[src/rtl/lpf_pkg.sv]
// ============================================================================
// Module : lpf_pkg
// Brief  : Shared widths, types and FSM states for the 31-tap low-pass FIR.
// Rev    : 1.0
// ============================================================================
`default_nettype none

package lpf_pkg;

    localparam int DATA_W  = 8;
    localparam int COEFF_W = 10;
    localparam int IDX_W   = 5;
    localparam int NTAPS   = 31;
    localparam int ACC_W   = DATA_W + COEFF_W + IDX_W;
    localparam int SHIFT   = 10;

    typedef logic signed [DATA_W-1:0]  sample_t;
    typedef logic signed [COEFF_W-1:0] coeff_t;
    typedef logic signed [ACC_W-1:0]   acc_t;

    typedef enum logic [1:0] {
        IDLE = 2'd0,
        MAC  = 2'd1,
        DONE = 2'd2
    } state_t;

endpackage

`default_nettype wire

[src/rtl/lpf_sample_ring.sv]
// ============================================================================
// Module : lpf_sample_ring
// Brief  : 32-entry sample register file, one write port, async read port.
// Rev    : 1.0
// ============================================================================
`default_nettype none

module lpf_sample_ring
    import lpf_pkg::*;
(
    input  logic             clock,
    input  logic             reset,
    input  logic             we,
    input  logic [IDX_W-1:0] waddr,
    input  sample_t          wdata,
    input  logic [IDX_W-1:0] raddr,
    output sample_t          rdata
);

    localparam int DEPTH = 1 << IDX_W;

    sample_t r_mem [0:DEPTH-1];

    always_ff @(posedge clock) begin
        if (reset) begin
            for (int i = 0; i < DEPTH; i++) begin
                r_mem[i] <= '0;
            end
        end else if (we) begin
            r_mem[waddr] <= wdata;
        end
    end

    assign rdata = r_mem[raddr];

endmodule

`default_nettype wire

[src/rtl/lpf_fir_sequencer.sv]
// ============================================================================
// Module : lpf_fir_sequencer
// Brief  : Buffers samples and runs one serial 31-tap MAC pass per strobe.
// Rev    : 1.0
// ============================================================================
`default_nettype none

module lpf_fir_sequencer
    import lpf_pkg::*;
(
    input  logic             clock,
    input  logic             reset,
    input  logic             ready,
    input  sample_t          x,
    output logic [IDX_W-1:0] coeff_index,
    input  coeff_t           coeff,
    output sample_t          y,
    output acc_t             y_full,
    output logic             y_valid,
    output logic             busy,
    output logic             overrun
);

    state_t                   r_state;
    logic [IDX_W-1:0]         r_wptr;
    logic [IDX_W-1:0]         r_rptr;
    logic [IDX_W-1:0]         r_tap;
    acc_t                     r_acc;
    sample_t                  r_y;
    acc_t                     r_y_full;
    logic                     r_y_valid;
    logic                     r_busy;
    logic                     r_overrun;

    logic                     w_we;
    sample_t                  w_sample;
    logic signed [DATA_W+COEFF_W-1:0] w_prod;
    acc_t                     w_acc_next;
    logic                     w_last;

    // Strobes are only accepted when idle; anything else is an overrun.
    assign w_we = (r_state == IDLE) && ready;

    lpf_sample_ring u_ring (
        .clock (clock),
        .reset (reset),
        .we    (w_we),
        .waddr (r_wptr),
        .wdata (x),
        .raddr (r_rptr),
        .rdata (w_sample)
    );

    assign w_prod     = w_sample * coeff;
    assign w_acc_next = r_acc + acc_t'(w_prod);
    assign w_last     = (r_tap == IDX_W'(NTAPS - 1));

    always_ff @(posedge clock) begin
        if (reset) begin
            r_state   <= IDLE;
            r_wptr    <= '0;
            r_rptr    <= '0;
            r_tap     <= '0;
            r_acc     <= '0;
            r_y       <= '0;
            r_y_full  <= '0;
            r_y_valid <= 1'b0;
            r_busy    <= 1'b0;
            r_overrun <= 1'b0;
        end else begin
            r_y_valid <= 1'b0;
            case (r_state)
                IDLE: begin
                    if (ready) begin
                        r_rptr  <= r_wptr;
                        r_tap   <= '0;
                        r_acc   <= '0;
                        r_busy  <= 1'b1;
                        r_state <= MAC;
                    end
                end
                MAC: begin
                    r_acc  <= w_acc_next;
                    r_rptr <= r_rptr - IDX_W'(1);
                    // Results are published on the way into DONE so the
                    // valid pulse and the data share the DONE cycle.
                    if (w_last) begin
                        r_y_full  <= w_acc_next;
                        r_y       <= w_acc_next[SHIFT+DATA_W-1:SHIFT];
                        r_y_valid <= 1'b1;
                        r_state   <= DONE;
                    end else begin
                        r_tap <= r_tap + IDX_W'(1);
                    end
                end
                DONE: begin
                    r_wptr  <= r_wptr + IDX_W'(1);
                    r_busy  <= 1'b0;
                    r_state <= IDLE;
                end
                default: r_state <= IDLE;
            endcase
            if (ready && (r_state != IDLE)) begin
                r_overrun <= 1'b1;
            end
        end
    end

    assign coeff_index = r_tap;
    assign y           = r_y;
    assign y_full      = r_y_full;
    assign y_valid     = r_y_valid;
    assign busy        = r_busy;
    assign overrun     = r_overrun;

endmodule

`default_nettype wire

[config.mk]
export PLATFORM = ihp-sg13g2
export DESIGN_NAME = lpf_fir_sequencer
export DESIGN_NICKNAME = d
export VERILOG_FILES = /design/src/rtl/lpf_pkg.sv /design/src/rtl/lpf_sample_ring.sv /design/src/rtl/lpf_fir_sequencer.sv
export SDC_FILE = /design/constraint.sdc
export NUM_CORES = 1
export LEC_CHECK = 0
export BUFFER_PORTS_ARGS = -buffer_cell sg13g2_buf_4
export CORE_MARGIN = 18
export CORE_UTILIZATION = 50
export DETAILED_ROUTE_END_ITERATION = 8
export PLACE_DENSITY = 0.7
export REMOVE_ABC_BUFFERS = 1
export SLEW_MARGIN = 10
export SYNTH_ARGS = -nofsm -noshare
export SYNTH_HDL_FRONTEND = slang
export SYNTH_SLANG_ARGS = --single-unit
[constraint.sdc]
create_clock -name clock -period 5.43 [get_ports clock]
set_clock_uncertainty 0.2 [all_clocks]
set_input_delay 0.2715 -clock clock [delete_from_list [all_inputs] [get_ports clock]]
set_output_delay 0.2715 -clock clock [all_outputs]
set_load 0.01 [all_outputs]
; ---- Yosys cells after proc, flatten, opt, wreduce, memory -nomap -nowiden
; Memories as Yosys holds them, arrays and structs flattened. A register that Yosys moved wholly into a read port is not among the register bits.
; Index checks and enable logic that the tools add are counted.
[word_totals]
mem_bits_rw = 256
out_inout_bits = 39
memories = 1
reg_bits = 74
elab_cells = 59
[classes]
eq_ne = 6
n_reduce_logical = 13
add_sub_neg = 4
n_bitwise = 1
n_mux = 23
multipliers = 1
[mem_list]
columns = memory, depth, word_bits, read_ports, rd_ports_with_merged_regs, write_ports, line
row1 = u_ring.r_mem, 32, 8, 1, 1, 32, lpf_sample_ring.sv:22  ; sample_t r_mem [0:DEPTH-1];
[ops]
columns = cell, n
row1 = $pmux 23 s2, 1
row2 = $mux 5, 6
row3 = $add 23x18->23, 1
row4 = $mux 23, 1
row5 = $pmux 5 s2, 2
row6 = $mul 8x10->18, 1
row7 = $add 5x1->5 const B, 2
row8 = $mux 1, 8
row9 = $mux 8, 1
row10 = $reduce_and 2->1, 4
row11 = $reduce_or 8->1, 1
row12 = $ne 2x2->1 const B, 3
row13 = $reduce_bool 2->1, 3
row14 = $eq 5x5->1 const B, 1
row15 = $sub 5x1->5 const B, 1
row16 = $mux 2, 2
row17 = $pmux 2 s2, 1
row18 = $reduce_and 3->1, 1
row19 = $eq 2x1->1 const B, 1
row20 = $eq 2x2->1 const B, 1
row21 = $logic_and 1x1->1, 2
row22 = $logic_not 2->1, 1
row23 = $pmux 1 s2, 1
row24 = $reduce_or 2->1, 1
row25 = $not 1->1, 1

; ---- Depth between registers and ports, before layout
; Gate-level depths: netlist (run 1).
[logic_depth]
depth_word = 7
mapped_depth = 32
mapped_depth_nobuf = 21

; ---- Hierarchy
; A second synthesis (run 1) with hierarchy kept.
[unflattened]
cells_unflattened = 2684
area_unflattened_um2 = 41046.8
[modules_own_cells]
columns = mod, n_inst, cells_per_inst, area_per_inst_um2
row1 = lpf_sample_ring, 1, 1227, 24176.8
row2 = lpf_fir_sequencer, 1, 1457, 16869.9

; ---- Worst setup path before layout (run 1)
; OpenSTA, ideal clock, no wires.
[synth_timing]
path_kind = reg2reg
start = reg with a tool-made name
end = reg r_acc[21]
arrival_time_ns = 3.690
path_slack_ns = 1.414
path_stages_with_launch = 31
setup_ns = 0.126
n_path_buf = 9
required_ns = 5.104
cell_sequence = dfrbpq_1 > buf_16 > buf_16 > buf_16 > mux2_1 > mux4_1 > mux4_1 > buf_8 > buf_8 > a21oi_1 > a21oi_1 > a221oi_1 > mux2_1 > buf_1 > o21ai_1 > nand3_1 > a221oi_1 > nand2b_1 > buf_2 > a21oi_2 > nor3_1 > a221oi_1 > o21ai_1 > buf_4 > a221oi_1 > buf_4 > or4_2 > a21oi_2 > mux2_1 > o21ai_1 > a21oi_1
[synth_lines]
columns = item, line
row1 = "end signal, assigned", lpf_fir_sequencer.sv:83  ; r_acc <= w_acc_next;
row2 = "end, declared", lpf_fir_sequencer.sv:28  ; acc_t r_acc;

==> reports/summary.log, run 1 <==
qor: status.outcome finished clean
qor: finish.fin_util 55.78%
qor: worst_setup_path.timing.setup.critical_path_class reg -> reg
qor: cts.cts_resized 0
qor: global_route.grt_max_degree 9
qor: placed_design.port_buffers 59
qor: synth.post_synthesis_cell_area 0.04153 mm²
qor: global_route.grt_pass1_vias 17,860
qor: timing.slew_headroom 54.62%
qor: placed_design.dp_hpwl 61,590 µm
qor: cts.htree_num_levels 3
qor: hold_path.worstHoldPathType reg -> reg
qor: synth.synth_top_flop_cell dfrbpq_1
qor: cts.clk_pin_slew 0.02 ns
qor: cts.cts-root-to-sink-buffers 3
qor: floorplanning.die_w 324.2 µm
qor: synth.ys_seq_area_share 38.58%
qor: finish.design_area 0.04607 mm²
qor: job.drv.max_cap_violation_count 0
qor: worst_setup_path.cp_max_fo 8
qor: routing.routed_wirelength 79,860 µm
qor: routing.drt-metal2-wl 43,760 µm
qor: routing.routedWlPerCell 27.54 µm
qor: finish.syn_to_final_growth 10.94%
qor: routing.detailroute.wirelength.metal3 33,540 µm
qor: cts.cts-buffers-inserted 50
qor: floorplanning.dieHeight 324.2 µm
qor: routing.routed-wl-metal4 2540 µm
qor: finish.post_route_cells_drive_above_1_share 5.379%
qor: synth.synth_top_area_cells dfrbpq_1 39%, mux2_1 16%, nor2b_1 5.9%, xnor2_1 5.5%, buf_1 3.7%
qor: routing.firstDrtPassIters 7
qor: power.power_per_cell_area 142.6 mW/mm²
qor: floorplanning.floorplan.rows 76
qor: global_route.grtUsageTotal 9.713%
qor: floorplanning.die_area 0.1051 mm²
qor: timing.maxClockFrequency 197.7 MHz
qor: routing.drtAntennaViolNets 0
qor: worst_setup_path.worstSetupStartpointType register
qor: global_route.antenna_found_initial 0
qor: cts.clock_tree_from_tritoncts done
qor: timing.max_fanout_violation_count 0
qor: finish.num-nets-final 2,915
qor: finish.fill_cells 4,463
qor: power.static-leakage-power 2539 nW
qor: global_route.global_route_wire_length_before_repair 123,400 µm
qor: synth.yosys.cell_types.count 40
qor: placed_design.gp_congestion 0.4716
qor: timing.setup_viol 0
qor: synth.ys_warn_count 1
qor: worst_setup_path.cp_data_arrival_time 5.02 ns
qor: routing.top_signal_layer_used Metal5
qor: timing.period_share 93.16%
qor: cts.cts_num_sinks 327
qor: power.vdd.ir_drop.worst 0.005364 V
qor: finish.count_of_inserted_antenna_diode_cells 0
qor: cts.cts.root.buffer_cell buf_16
qor: floorplanning.ios 60
qor: worst_setup_path.cp_endpoint_kind register
qor: routing.total_via_count_in_the_routed_design 17,720
qor: timing.tightest_slew 1.138 ns
qor: timing.maxSlewViolCount 0
qor: timing.rsz0062_at_grt false
qor: synth.postSynthAreaPerCell 16.43 µm²
qor: floorplanning.tap_cells 0
qor: synth.synthDominantAreaCellType dfrbpq_1
qor: routing.avgViaCountPerCell 6.112
qor: worst_setup_path.cp_data_required_time 5.39 ns
qor: floorplanning.initial_core_util 50.27%
qor: cts.insertion_delay 0.28 ns
qor: routing.drc_errors 0
qor: global_route.grt_overflow 0
qor: timing.timing.final.crit_period 5.059 ns
qor: timing.timing.final.hold_violations 0
qor: routing.dr.first_iter.drc_count 976
qor: synth.netlist.area_leader.share 38.58%
qor: synth.netlist_instances 2,527
qor: placed_design.place_area 0.04324 mm²
qor: floorplanning.design.core.area 0.08260 mm²
qor: synth.synth_seq_cells 327
per-stage QoR:
step                      instances  setup WS (ns)  power, mW  setup TNS [ns]  hold slack, ns
after floorplan                2564        -0.1676      4.063         -0.9619         0.07608
after global placement         2823         0.2546      4.261               0         0.08944
after detailed placement       2823         0.1805      4.283               0         0.09072
after CTS                      2891         0.1658      6.568               0         0.09811
after global routing           2900        0.03857      6.759               0          0.1157
final                          2900         0.3713      6.570               0         0.09287
worst max-delay path, cell delays in order, from the launching register on:
cell      delay, ns
dfrbpq_1       0.30
buf_8          0.15
buf_1          0.21
buf_1          0.17
mux4_1         0.19
mux2_1         0.20
a22oi_1        0.25
nand2_2        0.14
buf_1          0.14
nand2_1        0.09
a21o_1         0.12
nand4_1        0.16
xor2_1         0.32
xor2_1         0.28
xnor2_1        0.24
nand2b_1       0.16
o21ai_1        0.13
a221oi_1       0.13
o21ai_1        0.11
buf_2          0.13
a221oi_1       0.10
buf_2          0.13
o21ai_1        0.16
nand2_1        0.08
a221oi_1       0.34
and3_1         0.20
or3_1          0.08
where the power goes:
part,internal [mW],switching [mW]
clock network,1.53,0.766
registers,3.30,0.0269
logic,0.401,0.544
total,5.23,1.34
layout make-up:
cell class / instances / area, µm² / share of cell area [%]
repair buffers: 278 / 2589 / 5.620
clock buffers: 57 / 2586 / 5.612
flip-flops and latches: 327 / 16020 / 34.77
multi-input cells: 1857 / 22200 / 48.20
clock inverters: 1 / 5.443 / 0.01182
inverters: 53 / 292.1 / 0.6341
tie cells: 327 / 2373 / 5.151
cells in the final DEF (no fill, tap or decap), types with 41 or more instances in the layout:
master / instances
mux2_1: 359
dfrbpq_1: 327
tiehi: 327
nor2b_1: 269
nand2_1: 204
buf_1: 196
nor2_1: 175
xnor2_1: 157
o21ai_1: 136
a21oi_1: 117
buf_4: 59
buf_16: 57
inv_1: 52
xor2_1: 51
nand2b_1: 47
nand3_1: 47
nor3_1: 41
a21o_1: 41
sequential cells by signal, indices dropped and copies added, names as in the netlist, named ones only:
| signal | flops |
|---|---|
| overrun | 1 |
| r_state | 2 |
| r_rptr | 5 |
| u_ring.r_mem | 256 |
| y_valid | 1 |
| y | 7 |
| y_full | 16 |
| r_acc | 23 |
| coeff_index | 5 |
| r_wptr | 5 |
| busy | 1 |
repair_timing:
action	4_1_cts	5_1_grt
setup buffers	0	9
setup endpoints to repair	0	11
hold endpoints to repair	29	0
hold buffers	10	0
worst paths after layout:
check | from | cells after the start | to | slack (ns)
setup / recovery | register | 26 | r_acc[20] | 0.37
hold / removal | overrun | 2 | overrun | 0.09
setup reg to reg | register | 26 | r_acc[20] | 0.37
hold reg to reg | overrun | 2 | overrun | 0.09
cells by family after synthesis:
| logic type | share of synthesized area, % |
|---|---|
| AND/OR/NAND/NOR | 18.54 |
| AO/OA/AOI/OAI | 8.482 |
| multiplexers | 19.17 |
| buffers and inverters | 7.935 |
| XOR/XNOR | 7.271 |
| flip-flops | 38.58 |
| other | 0.01748 |
routing by layer:
metal   track usage (%)  vias to the layer above
Metal1                -                     9143
Metal2            25.13                     8174
Metal3            14.64                      403
Metal4           0.1970                        4
Metal5                0                        -
Yosys cell counts, types with 4 or more instances:
cell,count
a21o_1,41
a21oi_1,117
a21oi_2,5
a221oi_1,16
a22oi_1,37
and2_1,27
and3_1,14
and4_1,5
buf_1,210
buf_16,9
buf_2,25
buf_4,24
buf_8,21
dfrbpq_1,327
inv_1,51
mux2_1,359
mux4_1,38
nand2_1,204
nand2_2,11
nand2b_1,47
nand3_1,47
nand4_1,8
nor2_1,175
nor2b_1,269
nor3_1,41
nor4_1,10
o21ai_1,136
or2_1,25
or3_1,4
xnor2_1,157
xor2_1,51
No activity file was read; power rests on OpenSTA's default activity.
==> run 2: changes to the inputs <==
--- a/config.mk
+++ b/config.mk
@@ -5,11 +5,12 @@
 export SDC_FILE = /design/constraint.sdc
 export NUM_CORES = 1
 export LEC_CHECK = 0
+export ABC_AREA = 1
 export BUFFER_PORTS_ARGS = -buffer_cell sg13g2_buf_4
 export CORE_MARGIN = 18
 export CORE_UTILIZATION = 50
 export DETAILED_ROUTE_END_ITERATION = 8
-export PLACE_DENSITY = 0.7
+export PLACE_DENSITY = 0.71
 export REMOVE_ABC_BUFFERS = 1
 export SLEW_MARGIN = 10
 export SYNTH_ARGS = -nofsm -noshare
==> reports/summary.log, run 2 <==
qor: floorplanning.die_area 0.09832 mm²
qor: floorplanning.tap_cells 0
qor: global_route.grt_overflow 0
qor: cts.cts-root-to-sink-buffers 3
qor: power.static-leakage-power 2298 nW
qor: cts.insertion_delay 0.34 ns
qor: timing.maxSlewViolCount 0
qor: timing.period_share 91.90%
qor: synth.synth_seq_cells 327
qor: synth.netlist.area_leader.share 41.59%
qor: finish.finalNonFillerCells 3,211
qor: finish.layout_common_cells 629 x nand2_1, 358 x o21ai_1, 327 x tiehi
qor: cts.cts_num_sinks 327
qor: global_route.grtUsageTotal 10.55%
qor: global_route.grt_pass1_vias 18,590
qor: synth.ys_seq_area_share 41.59%
qor: finish.syn_to_final_growth 10.60%
qor: global_route.antenna_found_initial 0
qor: synth.ys_warn_count 1
qor: routing.routedWlPerCell 25.17 µm
qor: floorplanning.dieHeight 313.6 µm
qor: worst_setup_path.worst_reg_to_reg_setup_slack 0.44 ns
qor: worst_setup_path.cp_max_fo 8
qor: routing.avgViaCountPerCell 5.939
qor: worst_setup_path.critical_path.n_buffers_inverters 9
qor: timing.timing.final.hold_violations 0
qor: cts.clk_pin_slew 0.03 ns
qor: power.vdd.ir_drop.worst 0.01745 V
qor: synth.postSynthAreaPerCell 13.64 µm²
qor: finish.num-nets-final 3,226
qor: global_route.grt_max_degree 9
qor: global_route.groute.layer.metal2.usage 26.70%
qor: floorplanning.initial_core_util 50.40%
qor: floorplanning.design.core.area 0.07642 mm²
qor: status.outcome finished clean
qor: timing.tightest_slew 0.9225 ns
qor: worst_setup_path.cp_endpoint_kind register
qor: synth.netlist_instances 2,825
qor: cts.clock_tree_from_tritoncts done
qor: hold_path.worstHoldPathType in -> reg
qor: timing.slew_headroom 63.21%
qor: synth.synth_top_flop_cell dfrbpq_1
qor: floorplanning.floorplan.rows 73
qor: synth.synthMostInstantiatedCell nand2_1
qor: timing.timing.final.crit_period 4.990 ns
qor: routing.firstDrtPassIters 5
qor: timing.max_fanout_violation_count 0
qor: routing.total_via_count_in_the_routed_design 19,070
qor: placed_design.gp_congestion 0.4780
qor: synth.synthDominantAreaCellType dfrbpq_1
qor: global_route.global_route_wire_length_before_repair 124,500 µm
qor: timing.maxClockFrequency 200.4 MHz
qor: job.drv.max_cap_violation_count 0
qor: placed_design.dp_hpwl 63,150 µm
qor: synth.synth_top_area_cells dfrbpq_1 42%, nand2_1 12%, o21ai_1 8.4%, nand3_1 5.9%, a21oi_1 5.2%
qor: floorplanning.ios 60
qor: worst_setup_path.cp_data_required_time 5.43 ns
qor: routing.drc_errors 0
qor: routing.routed_wirelength 80,810 µm
qor: global_route.use_metal4 0.4063%
qor: power.power_per_cell_area 205.3 mW/mm²
qor: cts.cts-buffers-inserted 50
qor: synth.yosys.cell_types.count 35
qor: finish.post_route_cells_drive_above_1_share 6.011%
qor: worst_setup_path.timing.critical_path.slowest_cell_delay 0.31 ns
qor: placed_design.port_buffers 59
qor: worst_setup_path.timing.setup.critical_path_class reg -> reg
qor: finish.largest_reg_flops 256
qor: synth.post_synthesis_cell_area 0.03852 mm²
qor: cts.cts.root.buffer_cell buf_8
qor: worst_setup_path.critical_path.most_common_cell xnor2_1
qor: placed_design.dp_cells 3,142
qor: cts.htree_num_levels 3
qor: finish.register_ranked_first_by_flip_flop_count u_ring.r_mem
qor: timing.timing.hold.ws 0.05225 ns
qor: finish.mostFrequentLayoutCell nand2_1
qor: synth.ys_top_cells_by_count 630 x nand2_1, 358 x o21ai_1, 327 x dfrbpq_1
qor: floorplanning.die_w 313.6 µm
qor: worst_setup_path.timing.critical_path.max_delay_family buffers and inverters
qor: routing.drtAntennaViolNets 0
qor: worst_setup_path.cp_data_arrival_time 4.99 ns
qor: global_route.global_routing_usage_on_metal3 16.19%
qor: finish.count_of_inserted_antenna_diode_cells 0
qor: worst_setup_path.critPathSlowestCell dfrbpq_1
qor: worst_setup_path.worstSetupStartpointType register
qor: global_route.top_usage_layer Metal2
qor: timing.rsz0062_at_grt false
qor: routing.dr.first_iter.drc_count 1,228
qor: timing.setup_viol 0
==> run 2: final timing paths <==
kind                      startpoint  cells after the start                   to
hold reg to reg   u_ring.r_mem[2][3]                      2   u_ring.r_mem[2][3]
setup reg to reg            register                     34            r_acc[22]
hold / removal                  x[5]                      3  u_ring.r_mem[14][5]
setup / recovery            register                     34            r_acc[22]
==> run 2: metal layers <==
metal   wire [µm]  vias up
Metal4       3934       10
Metal1          -     9772
Metal5         76        -
Metal3      34170      588
Metal2      42630     8701
==> run 2: area by class of cell <==
type | count | area [µm²]
inverters | 218 | 1246
clock inverters | 1 | 5.443
fillers | 4359 | 33820
clock buffers | 57 | 2390
multi-input cells | 2046 | 18360
tie cells | 327 | 2373
repair buffers | 235 | 2206
flip-flops and latches | 327 | 16020
==> run 2: where the power goes <==
| part | internal [mW] | switching, mW |
|---|---|---|
| registers | 3.34 | 0.0317 |
| clock network | 1.40 | 0.734 |
| logic | 1.30 | 1.94 |
==> run 2: cell families (layout without fill, tap and decap cells) <==
| logic type | after synthesis | in the layout | synth area share [%] |
|---|---|---|---|
| other cells | 1 | 327 | 0.01884 |
| xor+xnor | 179 | 179 | 6.745 |
| flops | 327 | 327 | 41.59 |
| compound gates | 605 | 605 | 14.51 |
| simple gates | 1262 | 1262 | 26.40 |
| buf+inv | 451 | 511 | 10.74 |
==> run 2: timing repair <==
item	4_1_cts	5_1_grt
endpoints found under the hold margin	11	0
hold buffers	4	0
setup buffers	0	7
endpoints found under the setup margin	0	9
resized for setup	0	5
==> run 2: worst register-to-register path, delay by kind of cell, from the launching register on <==
| family | cells | stage delay (ns) |
|---|---|---|
| buffers and inverters | 9 | 1.52 |
| XOR/XNOR | 7 | 1.15 |
| AND/OR/NAND/NOR | 16 | 1.37 |
| flip-flops | 1 | 0.31 |
| AO/OA/AOI/OAI | 2 | 0.32 |
==> run 2: per-stage QoR <==
step	instance area [µm²]	total power, mW	worst slack [ns]	setup TNS, ns	utilization, %
6_report	42600	8.745	0.4401	0	55.74
5_1_grt	42600	9.222	0.01451	0	55.74
2_1_floorplan	38000	5.892	-0.6873	-9.927	-
3_5_place_dp	40070	6.590	0.2818	0	52.43
3_3_place_gp	40070	6.512	0.5153	0	52.43
4_1_cts	42530	8.730	0.2640	0	55.64
==> run 3: changes to the inputs <==
--- a/config.mk
+++ b/config.mk
@@ -10,6 +10,7 @@
 export CORE_MARGIN = 18
 export CORE_UTILIZATION = 50
 export DETAILED_ROUTE_END_ITERATION = 8
+export HOLD_SLACK_MARGIN = 0.08
 export PLACE_DENSITY = 0.71
 export REMOVE_ABC_BUFFERS = 1
 export SLEW_MARGIN = 10
==> reports/summary.log, run 3 (synthesis gave the netlist of run 2 again) <==
qor: worst_setup_path.timing.critical_path.slowest_cell_delay 0.31 ns
qor: finish.syn_to_final_growth 10.81%
qor: finish.register_ranked_first_by_flip_flop_count u_ring.r_mem
qor: worst_setup_path.cp_data_required_time 5.43 ns
qor: routing.total_via_count_in_the_routed_design 19,100
qor: placed_design.place_worst_setup_slack 0.2818 ns
qor: global_route.grt_pass1_vias 18,600
qor: timing.period_share 91.35%
qor: cts.cts-buffers-inserted 50
qor: worst_setup_path.worstSetupStartpointType register
qor: worst_setup_path.worst_reg_to_reg_setup_slack 0.47 ns
qor: cts.insertion_delay 0.34 ns
qor: power.static-leakage-power 2295 nW
qor: hold_path.whs_path_depth 2
qor: floorplanning.die_area 0.09832 mm²
qor: routing.avgViaCountPerCell 5.939
qor: finish.fill_cells 4,355
qor: worst_setup_path.reg2regPathDepth 34
qor: finish.multi_input_area 0.01836 mm²
qor: placed_design.place_area 0.04007 mm²
qor: worst_setup_path.worstReg2RegEnd r_acc[22]
qor: timing.maxSlewViolCount 0
qor: timing.max_fanout_violation_count 0
qor: timing.setup_viol 0
qor: hold_path.worstHoldPathType reg -> reg
qor: finish.finalNonFillerCells 3,216
qor: global_route.grt_max_degree 9
qor: hold_path.worstHoldStart u_ring.r_mem[27][0]
qor: worst_setup_path.critPathSlowestCell dfrbpq_1
qor: routing.dr.first_iter.drc_count 1,171
qor: timing.rsz0062_at_grt false
qor: floorplanning.tap_cells 0
qor: routing.routedWlPerCell 25.12 µm
qor: worst_setup_path.critical_path.most_common_cell xnor2_1
qor: global_route.antenna_found_initial 0
qor: worst_setup_path.timing.critical_path.max_delay_family buffers and inverters
qor: cts.htree_num_levels 3
qor: cts.clock_tree_from_tritoncts done
qor: placed_design.dp_hpwl 63,150 µm
qor: finish.mostFrequentLayoutCell nand2_1
qor: timing.timing.final.crit_period 4.960 ns
qor: global_route.grtUsageTotal 10.56%
qor: worst_setup_path.critical_path.n_buffers_inverters 9
qor: placed_design.port_buffers 59
qor: finish.design_area 0.04268 mm²
qor: finish.num-nets-final 3,231
qor: timing.setup_slack 0.4695 ns
qor: worst_setup_path.cp_max_fo 8
qor: floorplanning.initial_core_util 50.40%
qor: finish.layout_common_cells 629 x nand2_1, 358 x o21ai_1, 327 x tiehi
qor: status.outcome finished clean
qor: finish.register_cell_area_after_layout 0.01602 mm²
qor: timing.timing.final.hold_violations 0
qor: worst_setup_path.cp_data_arrival_time 4.97 ns
qor: cts.cts-root-to-sink-buffers 3
qor: power.vdd.ir_drop.worst 0.01744 V
qor: floorplanning.floorplan.rows 73
qor: routing.drtAntennaViolNets 0
qor: global_route.grt_overflow 0
qor: finish.fin_util 55.85%
qor: cts.clk_pin_slew 0.03 ns
qor: timing.tns 0 ns
qor: routing.drc_errors 0
qor: power.power_per_cell_area 204.7 mW/mm²
qor: power.total_power 8.738 mW
qor: timing.slew_headroom 63.23%
qor: floorplanning.dieHeight 313.6 µm
qor: worst_setup_path.timing.setup.critical_path_class reg -> reg
qor: finish.largest_reg_flops 256
qor: finish.post_route_cells_drive_above_1_share 6.001%
qor: timing.timing.hold.ws 0.08738 ns
qor: job.drv.max_cap_violation_count 0
qor: cts.cts.root.buffer_cell buf_8
qor: timing.maxClockFrequency 201.6 MHz
qor: global_route.global_route_wire_length_before_repair 124,600 µm
qor: worst_setup_path.cp_endpoint_kind register
qor: placed_design.dp_cells 3,142
qor: floorplanning.ios 60
qor: placed_design.gp_congestion 0.4780
qor: cts.cts_num_sinks 327
qor: floorplanning.design.core.area 0.07642 mm²
qor: routing.firstDrtPassIters 5
qor: routing.routed_wirelength 80,790 µm
qor: finish.count_of_inserted_antenna_diode_cells 0
qor: hold_path.whs_endpoint u_ring.r_mem[27][0]
qor: timing.tightest_slew 0.9219 ns
qor: floorplanning.die_w 313.6 µm
-- run 3: cell count changes in the layout (fill, tap and decap cells not counted) --
cell	change
dlygate4sd3_1	+5
-- run 3: final cells by class --
class / instances / area share, %
clock buffer: 57 / 5.598
inverter: 218 / 2.920
clock inverter: 1 / 0.01275
tie: 327 / 5.560
multi-input combinational: 2046 / 43.01
timing repair buffer: 240 / 5.360
sequential: 327 / 37.53
-- run 3: worst max path at each step --
| stage | end | cells after the start |
|---|---|---|
| after floorplan | r_acc[22] | 35 |
| after global placement | r_acc[19] | 42 |
| after detailed placement | r_acc[19] | 42 |
| after CTS | r_acc[19] | 42 |
| after global routing | r_acc[19] | 44 |
| final | r_acc[22] | 34 |
-- run 3: power breakdown --
group | switching [mW] | internal (mW)
clock network | 0.732 | 1.40
registers | 0.0316 | 3.34
logic | 1.93 | 1.31
total | 2.70 | 6.04
-- run 3: tightest hold or removal path, stage by stage, from the launching register on --
cell	delay, ns
dfrbpq_1	0.17
nand2_1	0.04
o21ai_1	0.04
-- run 3: routing by layer --
| metal | track usage, % | wire length (µm) |
|---|---|---|
| Metal5 | 0.01044 | 145 |
| Metal2 | 26.71 | 42340 |
| Metal4 | 0.4063 | 4146 |
| Metal3 | 16.20 | 34150 |
-- run 3: timing repair --
action	in CTS	in global routing
hold endpoints to repair	28	0
hold buffers	9	0
gates resized for setup	0	5
endpoints found under the setup margin	0	9
setup buffers	0	7
